==> config.mk <==
export PLATFORM = asap7
export DESIGN_NAME = tt_proj_mux_ctrl
export DESIGN_NICKNAME = d
export VERILOG_FILES = /design/src/rtl/tt_mux_pkg.sv /design/src/rtl/tt_ow_mux.sv /design/src/rtl/tt_proj_mux_ctrl.sv
export SDC_FILE = /design/constraint.sdc
export NUM_CORES = 1
export LEC_CHECK = 0
export BUFFER_PORTS_ARGS = -buffer_cell BUFx3_ASAP7_75t_R
export CAP_MARGIN = 0
export CORE_ASPECT_RATIO = 0.75
export CORE_UTILIZATION = 51
export CORNER = WC
export CTS_CLUSTER_SIZE = 28
export DETAILED_ROUTE_END_ITERATION = 8
export GPL_TIMING_DRIVEN = 1
export HOLD_SLACK_MARGIN = 12.0
export PLACE_DENSITY_LB_ADDON = 0.08
export SLEW_MARGIN = 20
export SYNTH_ARGS = -nofsm -noshare
export SYNTH_HDL_FRONTEND = slang
export SYNTH_SLANG_ARGS = --single-unit
==> constraint.sdc <==
# times in ps, capacitances in fF
create_clock -name clk -period 1326 [get_ports clk]
set_input_delay 331.5 -clock clk [delete_from_list [all_inputs] [get_ports clk]]
set_output_delay 331.5 -clock clk [all_outputs]
set_load 0.5 [all_outputs]
==> src/rtl/tt_mux_pkg.sv <==
// Shared types and bus field positions for the project mux controller.
package tt_mux_pkg;

  localparam int unsigned IW_W   = 18;
  localparam int unsigned OW_W   = 24;
  localparam int unsigned PAD_W  = 8;
  localparam int unsigned CNT_W  = 8;

  // Bit positions inside the broadcast iw bus
  localparam int unsigned IW_CLK = 0;
  localparam int unsigned IW_RST = 1;
  localparam int unsigned IW_UI  = 2;
  localparam int unsigned IW_UIO = 10;

  typedef enum logic [2:0] {
    IDLE   = 3'd0,
    DRAIN  = 3'd1,
    SWITCH = 3'd2,
    RESET  = 3'd3,
    ACTIVE = 3'd4
  } state_e;

endpackage

==> src/rtl/tt_ow_mux.sv <==
// Registered N_PROJ:1 selector of the project output words; zero when disabled.
module tt_ow_mux
  import tt_mux_pkg::*;
#(
  parameter int unsigned N_PROJ = 16,
  parameter int unsigned ADDR_W = 4
) (
  input  logic                     clk,
  input  logic                     rst_n,
  input  logic                     en_i,
  input  logic [ADDR_W-1:0]        sel_i,
  input  logic [OW_W*N_PROJ-1:0]   ow_all_i,
  output logic [OW_W-1:0]          ow_o
);

  logic [OW_W-1:0] ow_d;
  logic [OW_W-1:0] ow_q;

  // Pick the addressed slot; a disabled or out-of-range select yields zero (pads become inputs)
  always_comb begin
    ow_d = '0;
    if (en_i) begin
      for (int k = 0; k < int'(N_PROJ); k++) begin
        if (sel_i == ADDR_W'(k)) begin
          ow_d = ow_all_i[k*OW_W +: OW_W];
        end
      end
    end
  end

  // Output register
  always_ff @(posedge clk or negedge rst_n) begin
    if (!rst_n) begin
      ow_q <= '0;
    end else begin
      ow_q <= ow_d;
    end
  end

  assign ow_o = ow_q;

endmodule

==> src/rtl/tt_proj_mux_ctrl.sv <==
// Project select controller: sequences drain -> switch -> forced reset -> active.
module tt_proj_mux_ctrl
  import tt_mux_pkg::*;
#(
  parameter int unsigned N_PROJ    = 16,
  parameter int unsigned ADDR_W    = 4,
  parameter int unsigned DRAIN_CYC = 4,
  parameter int unsigned RST_CYC   = 8
) (
  input  logic                     clk,
  input  logic                     rst_n,
  input  logic                     sel_valid,
  input  logic [ADDR_W-1:0]        sel_addr,
  input  logic                     sel_none,
  output logic                     sel_ready,
  output logic                     sel_err,
  output logic                     busy,
  output logic [ADDR_W-1:0]        cur_addr,
  input  logic                     pad_clk,
  input  logic                     pad_rst_n,
  input  logic [PAD_W-1:0]         pad_ui,
  input  logic [PAD_W-1:0]         pad_uio,
  output logic [IW_W-1:0]          iw,
  output logic [N_PROJ-1:0]        ena_o,
  input  logic [OW_W*N_PROJ-1:0]   ow_all,
  output logic [OW_W-1:0]          ow_sel
);

  state_e              state_q, state_d;
  logic [CNT_W-1:0]    cnt_q, cnt_d;
  logic [ADDR_W-1:0]   cur_addr_q, cur_addr_d;
  logic [ADDR_W-1:0]   addr_q, addr_d;
  logic                none_q, none_d;
  logic                sel_err_q, err_d;
  logic                ready_q, ready_d;
  logic                busy_q, busy_d;
  logic                force_q, force_d;
  logic                ena_on_d;
  logic [N_PROJ-1:0]   ena_q, ena_d;
  logic                accept;
  logic                addr_ok;

  // Next state, counter, latched request and next output values
  always_comb begin
    state_d    = state_q;
    cnt_d      = cnt_q;
    cur_addr_d = cur_addr_q;
    addr_d     = addr_q;
    none_d     = none_q;
    err_d      = 1'b0;
    accept     = sel_valid & ready_q;
    addr_ok    = 32'(sel_addr) < N_PROJ;

    unique case (state_q)
      IDLE: begin
        // Nothing is enabled, so a valid select skips the drain
        if (accept && !sel_none) begin
          if (addr_ok) begin
            addr_d  = sel_addr;
            none_d  = 1'b0;
            state_d = SWITCH;
          end else begin
            err_d = 1'b1;
          end
        end
      end
      ACTIVE: begin
        if (accept) begin
          if (sel_none) begin
            none_d  = 1'b1;
            cnt_d   = CNT_W'(DRAIN_CYC - 1);
            state_d = DRAIN;
          end else if (addr_ok) begin
            addr_d  = sel_addr;
            none_d  = 1'b0;
            cnt_d   = CNT_W'(DRAIN_CYC - 1);
            state_d = DRAIN;
          end else begin
            err_d = 1'b1;
          end
        end
      end
      DRAIN: begin
        if (cnt_q == '0) begin
          state_d = none_q ? IDLE : SWITCH;
        end else begin
          cnt_d = cnt_q - CNT_W'(1);
        end
      end
      SWITCH: begin
        cur_addr_d = addr_q;
        cnt_d      = CNT_W'(RST_CYC - 1);
        state_d    = RESET;
      end
      RESET: begin
        if (cnt_q == '0) begin
          state_d = ACTIVE;
        end else begin
          cnt_d = cnt_q - CNT_W'(1);
        end
      end
      default: state_d = IDLE;
    endcase

    ready_d  = (state_d == IDLE) || (state_d == ACTIVE);
    busy_d   = (state_d == DRAIN) || (state_d == SWITCH) || (state_d == RESET);
    ena_on_d = (state_d == RESET) || (state_d == ACTIVE);
    force_d  = (state_d != ACTIVE);
  end

  // One-hot enable decode of the next selected slot
  always_comb begin
    ena_d = '0;
    for (int k = 0; k < int'(N_PROJ); k++) begin
      ena_d[k] = ena_on_d && (cur_addr_d == ADDR_W'(k));
    end
  end

  // State and output registers
  always_ff @(posedge clk or negedge rst_n) begin
    if (!rst_n) begin
      state_q    <= IDLE;
      cnt_q      <= '0;
      cur_addr_q <= '0;
      addr_q     <= '0;
      none_q     <= 1'b0;
      sel_err_q  <= 1'b0;
      ready_q    <= 1'b1;
      busy_q     <= 1'b0;
      force_q    <= 1'b1;
      ena_q      <= '0;
    end else begin
      state_q    <= state_d;
      cnt_q      <= cnt_d;
      cur_addr_q <= cur_addr_d;
      addr_q     <= addr_d;
      none_q     <= none_d;
      sel_err_q  <= err_d;
      ready_q    <= ready_d;
      busy_q     <= busy_d;
      force_q    <= force_d;
      ena_q      <= ena_d;
    end
  end

  tt_ow_mux #(
    .N_PROJ (N_PROJ),
    .ADDR_W (ADDR_W)
  ) u_ow_mux (
    .clk      (clk),
    .rst_n    (rst_n),
    .en_i     (ena_on_d),
    .sel_i    (cur_addr_d),
    .ow_all_i (ow_all),
    .ow_o     (ow_sel)
  );

  // Broadcast bus: pad signals pass straight through, project reset gated by the sequencer
  assign iw[IW_CLK]           = pad_clk;
  assign iw[IW_RST]           = pad_rst_n & ~force_q;
  assign iw[IW_UI +: PAD_W]   = pad_ui;
  assign iw[IW_UIO +: PAD_W]  = pad_uio;

  assign sel_ready = ready_q;
  assign sel_err   = sel_err_q;
  assign busy      = busy_q;
  assign cur_addr  = cur_addr_q;
  assign ena_o     = ena_q;

endmodule

### After elaboration in Yosys (flattened, before gate mapping)

Cells that the tools add are included.

| operators by class | value |
|---|---|
| add/subtract/negate cells | 1 |
| eq/ne operators | 28 |
| reduce and logical (&&, ||, !) cells | 32 |
| muxes and demuxes | 35 |
| bitwise logic cells | 3 |

Operators by type and width:

| kind | number |
|---|---|
| two-way mux 24 bit | 17 |
| == test 4 bit (second input constant) | 8 |
| one-hot mux 8 bit (3 select lines) | 1 |
| logical AND 1 bit | 17 |
| == test 4 x 3 -> 1 bit (second input constant) | 4 |
| two-way mux 4 bit | 4 |
| two-way mux 8 bit | 2 |
| one-hot mux 3 bit (5 select lines) | 1 |
| == test 3 x 2 -> 1 bit (second input constant) | 4 |
| two-way mux 3 bit | 4 |
| == test 4 x 2 -> 1 bit (second input constant) | 2 |
| zero test 8 bit | 1 |
| != test 2 bit (second input constant) | 4 |
| one-hot mux 4 bit (2 select lines) | 1 |
| subtractor 8 x 1 -> 8 bit (second input constant) | 1 |
| == test 3 x 1 -> 1 bit (second input constant) | 2 |
| == test 3 bit (second input constant) | 2 |
| zero test 3 bit | 2 |
| AND reduction 3 bit | 2 |
| == test 4 x 1 -> 1 bit (second input constant) | 1 |
| zero test 4 bit | 1 |
| logical OR 1 bit | 4 |
| AND reduction 4 bit | 1 |
| two-way mux 1 bit | 3 |
| 9 further kinds | 10 |

| storage, ports and cells | value |
|---|---|
| word-level logic and storage cells | 109 |
| output and inout port bits | 65 |
| input bits | 410 |
| flip-flop bits (word level) | 63 |

### Longest topological paths before layout

Gate-level depths: netlist (run 1).

| depth | value |
|---|---|
| depth in word-level cells | 20 |
| mapped depth | 12 |
| mapped depth without buffers | 8 |

### By module

A second synthesis (run 1) with hierarchy kept.

| unflattened totals | value |
|---|---|
| cell total of the unflattened synthesis | 824 |
| area total of the unflattened synthesis | 96.607 µm² |

Modules (own cells, without submodules):

| module | instances | cells an instance | area each (µm²) |
|---|---|---|---|
| tt_ow_mux | 1 | 623 | 68.176 |
| tt_proj_mux_ctrl | 1 | 201 | 28.431 |

### Least setup slack after synthesis (run 1)

No wires, ideal clock.

| path | value |
|---|---|
| path kind | input-to-output |
| start point | input port pad_rst_n |
| end point | output port iw[1] |
| stages | 1 |
| slack | 637.9 ps |
| required time | 994.5 ps |
| buffers on the path | 0 |
| arrival time | 356.6 ps |
| cells stage by stage | AND2x2 |

| between the ends | value |
|---|---|
| word-level cells in the longest chain between the ends | 1 |

Ends and longest elaborated chain:

| what | line | RTL |
|---|---|---|
| from (decl) | tt_proj_mux_ctrl.sv:20 | `input logic pad_rst_n,` |
| AND 1 bit | tt_proj_mux_ctrl.sv:160 | `assign iw[IW_RST] = pad_rst_n & ~force_q;` |
| to (decl) | tt_proj_mux_ctrl.sv:23 | `output logic [IW_W-1:0] iw,` |

No other way between the ends.

### Worst setup path in the final report (run 1)

| path | value |
|---|---|
| start point | register state_q[2] |
| end point | register u_ow_mux.ow_q[11] (netlist: u_ow_mux.ow_o[11]) |

| between the ends | value |
|---|---|
| word-level cells in the longest chain between the ends | 20 |
| elaborated cells on any way between the ends | 47 |
| those cells by class | eq/ne: 21; mux: 23; reduce/logical: 3 |

Ends and longest elaborated chain:

| what | line | RTL |
|---|---|---|
| from (decl) | tt_proj_mux_ctrl.sv:29 | `state_e state_q, state_d;` |
| from (signal assigned) | tt_proj_mux_ctrl.sv:133 | `state_q <= state_d;` |
| == test 3 x 2 -> 1 bit | tt_proj_mux_ctrl.sv:54 | `unique case (state_q)` |
| two-way mux 4 bit | tt_proj_mux_ctrl.sv:54 |  |
| zero test 4 bit | tt_ow_mux.sv:24 | `if (sel_i == ADDR_W'(k)) begin` |
| two-way mux 24 bit (16 in series) | tt_ow_mux.sv:24 |  |
| two-way mux 24 bit * | tt_ow_mux.sv:22 | `if (en_i) begin` |
| net u_ow_mux.ow_d[11] | tt_ow_mux.sv:16 | `logic [OW_W-1:0] ow_d;` |
| to (signal assigned) | tt_ow_mux.sv:36 | `ow_q <= ow_d;` |
| to (decl) | tt_ow_mux.sv:17 | `logic [OW_W-1:0] ow_q;` |

The timed path passes the listed nets; every way through them passes the cells marked *.
A chain may end at the register's enable or synchronous reset.

==> results.txt, run 1 <==
The count of final setup violators came out at 0. The worst setup path is of the register to register kind. Setup repair after global routing left no endpoint under its margin. The arrival time at the worst endpoint came out at 1025 ps. The final worst-path setup slack is 369 ps. The placeable core region came out at 208 µm². The worst-case setup slack after placement came out at 393 ps. In the routed layout, each cell is associated on average with a via count of 8.67. The clock input transition at the sequential cells of the worst setup and hold paths came out at 35 ps. TritonCTS built the clock tree. After the first detailed-routing iteration, the DRC count stood at 581. The routability congestion estimate from global placement came out at 0.622. Each instance of the synthesized netlist takes up on average 0.123 µm². The cell with the largest stage delay on the worst path is DFFASRHQNx1_ASAP7_75t_R. The number of vias after detailed routing is 12.2k. The floorplan die height is 14.6 µm. The I/O pin count is 475. Across the whole layout, storage elements account for 23.9 µm². The HPWL after detailed placement is 3550 µm. The post-synthesis cell count came out at 875. The number of global-route vias before repair came to 10.7k. The all-layer global routing usage is 18.5%. The final hold slack came out at 85.4 ps. The part of the Yosys area used for sequential elements came out at 22.2%. Setup total negative slack on the finished layout was measured at 0 ps.

The count of unique library cells instantiated by Yosys came out at 40. The dominant register cell in the synthesized netlist is DFFASRHQNx1_ASAP7_75t_R. The largest area contributor in the netlist is DFFASRHQNx1_ASAP7_75t_R. The clock period could shrink to 957 ps. Hold repair after CTS inserted 0 buffers. The first-pass GRT wire length is 6120 µm. The share of layout cells above drive strength 1 came out at 58.3%. The achievable frequency is 1.04 GHz. The number of buffers inserted by post-CTS setup repair came out at 0.

The clock tree buffer depth came out at 2. The number of gates resized after cts came out at 0. The cell chosen for the clock root is BUFx4_ASAP7_75t_R.

The highest ir drop seen on vdd came out at 1.37 mV. The critical path's largest stage delay came out at 179 ps. The count of warnings emitted by yosys came out at 1. The signal on the critical path passes through INVx1, OR3x1, BUFx2, AO21x1, NAND2x1, BUFx2, OA211x2, AND3x1, AO222x2. In the post-synthesis netlist, the cell with the most instances is BUFx2_ASAP7_75t_R. The first TritonRoute pass finished after 4 iterations. For this configuration, the core starts out at a cell density of 51.8%. The wire length per cell after detailed routing is 3.12 µm.

The power density normalized to cell area came out at 3670 nW/µm². Ranked by total cell area, the synthesized netlist is headed by DFFASRHQNx1_ASAP7_75t_R 22%, AO221x1_ASAP7_75t_R 12%, AND2x2_ASAP7_75t_R 7.2%. The total count of max-transition violations in the final report was 0. The largest driver fanout on the critical path came out at 25. The remaining global-route overflow came out at 0.

STA classifies the critical path startpoint as a register. In this design, the critical path's most frequently occurring cell is BUFx2_ASAP7_75t_R. The data required time of the critical path is 1393 ps. The max-capacitance violation count is 0. The remaining antenna violation count came out at 0. The width of the die is 18.8 µm.

The leakage power total is 1850 nW. Summing internal, switching and leakage power gives 0.544 mW. Counting the fill cells in the layout gives 1205.

Grouping stages by cell kind, the critical path spends the most delay in buffers and inverters. The combined area of all synthesized cells came out at 108 µm². Entering global routing, the biggest net connects 63 pins. The critical path contains buffers and inverters numbering 3 combined.

The worst pin sits at a relative slew slack of 25.0%. CTS built an H-tree with a depth of 3. In this run the worst hold path is classified as register to register.

Dividing the final minimum period by the clock period gives 72.2%. The count of standard-cell rows is 46. The synthesized flop and latch total came out at 63. The quantity of I/O buffers inserted on ports came out at 439. In this run the biggest area consumer among cell types represents 22.2% of the synthesized area.

The kind of end point of the critical path is a register. The number of remaining DRC errors came out at 0. The floorplan die area is 274 µm². The flow ran to the end, and the final reports show no timing, DRC or antenna violations. The number of antenna diodes in the final layout is 0.

Clock latency on the worst-skew pair, taken at its later pin, is 95 ps. The worst clock skew came out at 6.65 ps. The layout net count came out at 1719. The final number of hold-violating endpoints is 0. By count the netlist is led by 94 x BUFx2_ASAP7_75t_R, 88 x AND2x2_ASAP7_75t_R, 86 x AO221x1_ASAP7_75t_R. The clock buffer count from CTS came out at 9.

The final wirelength came out at 4390 µm. The actual transition at the worst max-transition pin is 240 ps. The area used by multi-input combinational logic is 72.3 µm². The clock drives 63 sinks.

The proportion of register bits with asynchronous set or reset after synthesis is 100%. The layout overhead on the synthesized area is 37.8%.
[through the flow]
stage / util [%] / area [µm²] / cells
after floorplan: - / 110 / 937
after global placement: 69.0 / 144 / 1367
after detailed placement: 70.0 / 146 / 1382
after CTS: 70.8 / 147 / 1398
after global routing: 71.3 / 148 / 1406
final: 71.3 / 148 / 1406
[report_power, final]
part,switching [mW],total [mW],internal [mW]
sequential,0.0161,0.0749,0.0586
clock,0.0180,0.0324,0.0144
combinational,0.199,0.437,0.236
[cell type report]
cell class	instances	share of cell area [%]
clock inverters	4	0.236
tie cells	64	1.89
multi-input cells	635	48.7
flip-flops and latches	63	16.1
well taps	92	1.81
clock buffers	12	0.855
inverters	69	2.11
repair buffers	467	28.3
[per-layer routing]
layer / GRT usage (%) / wire length [µm] / vias to the layer above
M2: 41.1 / 1270 / 6060
M1: - / - / 4217
M4: 9.98 / 961 / 311
M6: 0.0236 / 6 / 0
M3: 32.2 / 1800 / 1582
M5: 8.25 / 354 / 18
M7: 0 / 0 / -
[flip-flops by register name (all words and copies together) (netlist names)]
| signal | flops |
|---|---|
| busy | 1 |
| addr_q | 4 |
| sel_ready | 1 |
| cnt_q | 8 |
| cur_addr | 4 |
| force_q | 1 |
| none_q | 1 |
| u_ow_mux.ow_o | 24 |
| state_q | 3 |
| ena_o | 16 |
[path summary, 6_finish.rpt]
check	to	cells after the start	slack (ps)	startpoint
worst max-delay path	u_ow_mux.ow_o[11]	9	369	state_q[2]
worst min-delay path	none_q	1	85	none_q
worst max register to register	u_ow_mux.ow_o[11]	9	369	state_q[2]
worst min register to register	none_q	1	85	none_q
max in group asynchronous	force_q	2	813	rst_n
min in group asynchronous	ena_o[10]	1	256	rst_n
[cells by family (layout without fill, tap and decap cells)]
family | count (synthesis) | count (layout) | synth area share (%)
AO/OA/AOI/OAI | 394 | 394 | 46.7
AND/OR/NAND/NOR | 241 | 241 | 20.5
buffers and inverters | 175 | 552 | 10.6
flip-flops | 63 | 63 | 22.2
other | 2 | 64 | 0.0813
[placed cells by master (no fill, tap or decap), types with 7 or more instances in the layout]
cell,Yosys,final
NAND2x1_ASAP7_75t_R,7,7
OA21x2_ASAP7_75t_R,53,53
AO211x2_ASAP7_75t_R,14,14
DFFASRHQNx1_ASAP7_75t_R,63,63
OA31x2_ASAP7_75t_R,14,14
OA211x2_ASAP7_75t_R,51,51
BUFx6f_ASAP7_75t_R,6,15
OR4x1_ASAP7_75t_R,8,8
AND3x1_ASAP7_75t_R,74,74
AO21x1_ASAP7_75t_R,85,83
AO222x2_ASAP7_75t_R,14,14
OR3x1_ASAP7_75t_R,7,7
AO221x1_ASAP7_75t_R,86,86
AO22x1_ASAP7_75t_R,22,22
AND4x1_ASAP7_75t_R,12,12
AND5x1_ASAP7_75t_R,10,10
AND2x2_ASAP7_75t_R,88,88
BUFx4_ASAP7_75t_R,0,9
BUFx3_ASAP7_75t_R,6,442
AO32x1_ASAP7_75t_R,31,31
OA22x2_ASAP7_75t_R,10,10
INVx1_ASAP7_75t_R,64,64
TIEHIx1_ASAP7_75t_R,1,63
OR2x2_ASAP7_75t_R,22,22
Power figures use the tool's default switching activity.
==> run 2: changes to the inputs <==
CORE_UTILIZATION = 43   (was 51)
clock period = 800 ps   (was 1326 ps; I/O delays follow)
==> results.txt, run 2 (synthesis gave the netlist of run 1 again) <==
The share of layout cells above drive strength 1 is 58.4%. Across the run, the number of max-cap violations was 0. The total overflow left after global routing is 0. The total inserted antenna cells came out at 0. The worst hold path depth came out at 1. The setup total negative slack is 0 ps. The slowest stage of the critical path belongs to the cell DFFASRHQNx1_ASAP7_75t_R. The total count of max-transition violations in the final report came out at 0. After floorplanning, the core was divided into 50 placement rows. The final worst-path setup slack came out at 55.4 ps. STA classifies the critical path startpoint as a register.

The cell family contributing the most delay on the critical path is compound AO/OA/AOI/OAI gates. Summed over all nets, the half-perimeter wirelength after detailed placement is 3710 µm. After detailed routing, the total wire length is 4570 µm. The largest driver fanout on the critical path came out at 48. The layout overhead on the synthesized area came out at 37.5%.

The highest ir drop seen on vdd is 3.19 mV. Setup repair after global routing left no endpoint under its margin. The start point of the worst min-delay path is none_q. Tracing the worst setup path back leads to its startpoint at state_q[1]. The clock arrives with 7.70 ps of skew. The number of buffer and inverter stages on the critical path came out at 2. For this block, the initial DRC count from the detailed router was 492. The startpoint identified for the worst register-to-register timing path is state_q[1]. The all-layer global routing usage came out at 16.6%. The number of buffers inserted by post-CTS setup repair came out at 0.

The later-pin clock latency in the skew report came out at 96 ps. The number of clock sinks came out at 63. The routability congestion estimate from global placement is 0.665. The clock tree buffer depth is 2. The signal on the critical path passes through INVx3, AND4x1, AO21x2, BUFx2, AND2x2, AO211x2, AO221x1, AO222x2.

The final number of hold-violating endpoints came out at 0. The leakage power total is 1800 nW. The final clock period utilization by the worst path came out at 93.1%. The placeable core region came out at 246 µm².

The library cell used most frequently in the layout, excluding fill and tap cells, is BUFx3_ASAP7_75t_R. The floorplan die area came out at 318 µm². The I/O pin count came out at 475. The first-pass GRT wire length came out at 6400 µm.

The number of cells traversed by the worst register-to-register path is 8. The count of final setup violators came out at 0. Dividing the detail-routed via count by the number of cells gives 8.54.

The worst hold path belongs to the class register to register. At the worst endpoint, the required time is 869 ps. The initial standard-cell utilization of the core came out at 43.8%.

The iteration count of the initial detailed-routing pass is 6. The actual transition at the worst max-transition pin is 242 ps. The wire length per cell after detailed routing is 3.23 µm.

The clock buffer count from CTS came out at 9. Once the clock tree was built, the resizer swapped 0 gates to a different size. For this run, the slowest stage of the critical path takes 149 ps.

The flow ran to the end, and the final reports show no timing, DRC or antenna violations. TritonCTS built the clock tree. Input and output buffers added on the ports amount to 439. The floorplan die height came out at 15.7 µm. Entering global routing, the biggest net connects 59 pins. The number of global-route vias before repair came out at 10.7k. The total of hold buffers inserted after clock tree synthesis is 0. The arrival time at the worst endpoint is 813 ps. Power spread over the standard cell area amounts to 6050 nW/µm². The achievable frequency is 1.34 GHz. The final route contains 12.1k vias. The normalized max-slew margin came out at 24.5%. The width of the die is 20.3 µm. The cell depth of the worst setup path is 8.

STA classifies the critical path endpoint as a register. The classification of the worst setup path is register to register. The clock period minus final worst setup slack came out at 745 ps.

In the final design database the tool counted 1721 nets. For this run, design rule violations remaining after detail routing come to 0. The register with the most flip-flops in the layout has 24 of them. The remaining antenna violation count came out at 0. The cell chosen for the clock root is BUFx4_ASAP7_75t_R. The clock input transition at the sequential cells of the worst setup and hold paths came out at 38 ps. The H-tree depth reported by CTS came out at 3. The worst-case setup slack after placement is 69.7 ps. The library cells used most frequently in the layout, excluding fill and tap cells, are 441 x BUFx3_ASAP7_75t_R, 88 x AND2x2_ASAP7_75t_R, 86 x AO221x1_ASAP7_75t_R.
run 2: cell types whose count changed in the layout (fill, tap and decap cells not counted), sizes merged:
cell / before / now
BUF: 479 / 480
CKINVDC: 0 / 1
run 2: area by class of cell:
type	instances	area [µm²]
fill	1401	97.7
multi-input combinational	635	72.3
timing repair buffer	469	41.0
sequential	63	23.9
inverter	69	3.13
tap	100	2.92
tie	64	2.80
clock buffer	11	1.27
clock inverter	5	0.685
run 2: layer usage:
layer | routed length, µm | up-vias | GRT usage [%] | share of wire (%)
M2 | 1520 | 6211 | 36.8 | 33
M5 | 378 | 2 | 7.75 | 8.3
M6 | 0 | 2 | 0 | 0
M7 | 0 | - | 0 | 0
M4 | 872 | 319 | 9.80 | 19
M3 | 1800 | 1331 | 28.2 | 39
M1 | - | 4221 | - | -
run 2: path summary, 6_finish.rpt:
kind	endpoint	slack, ps
max in group asynchronous	cur_addr[2]	454
worst max register to register	u_ow_mux.ow_o[3]	55
min in group asynchronous	busy	129
worst min register to register	none_q	89
worst min-delay path	none_q	89
worst max-delay path	u_ow_mux.ow_o[3]	55
run 2: power breakdown:
part           internal [mW]  leakage, nW  switching [mW]
Combinational          0.383         1640           0.334
Sequential            0.0971          133          0.0216
Clock                 0.0253         29.4          0.0328
Total                  0.505         1800           0.388
run 2: per-stage QoR:
| stage | hold WS (ps) | power (mW) | area [µm²] | util [%] | instances |
|---|---|---|---|---|---|
| floorplan | 80.2 | 0.704 | 110 | - | 937 |
| global placement | 88.3 | 0.820 | 145 | 59.2 | 1395 |
| detailed placement | 89.8 | 0.827 | 146 | 59.3 | 1398 |
| CTS | 89.3 | 0.886 | 148 | 60.1 | 1414 |
| global route | 92.8 | 0.923 | 148 | 60.2 | 1416 |
| finish | 89.5 | 0.895 | 148 | 60.2 | 1416 |
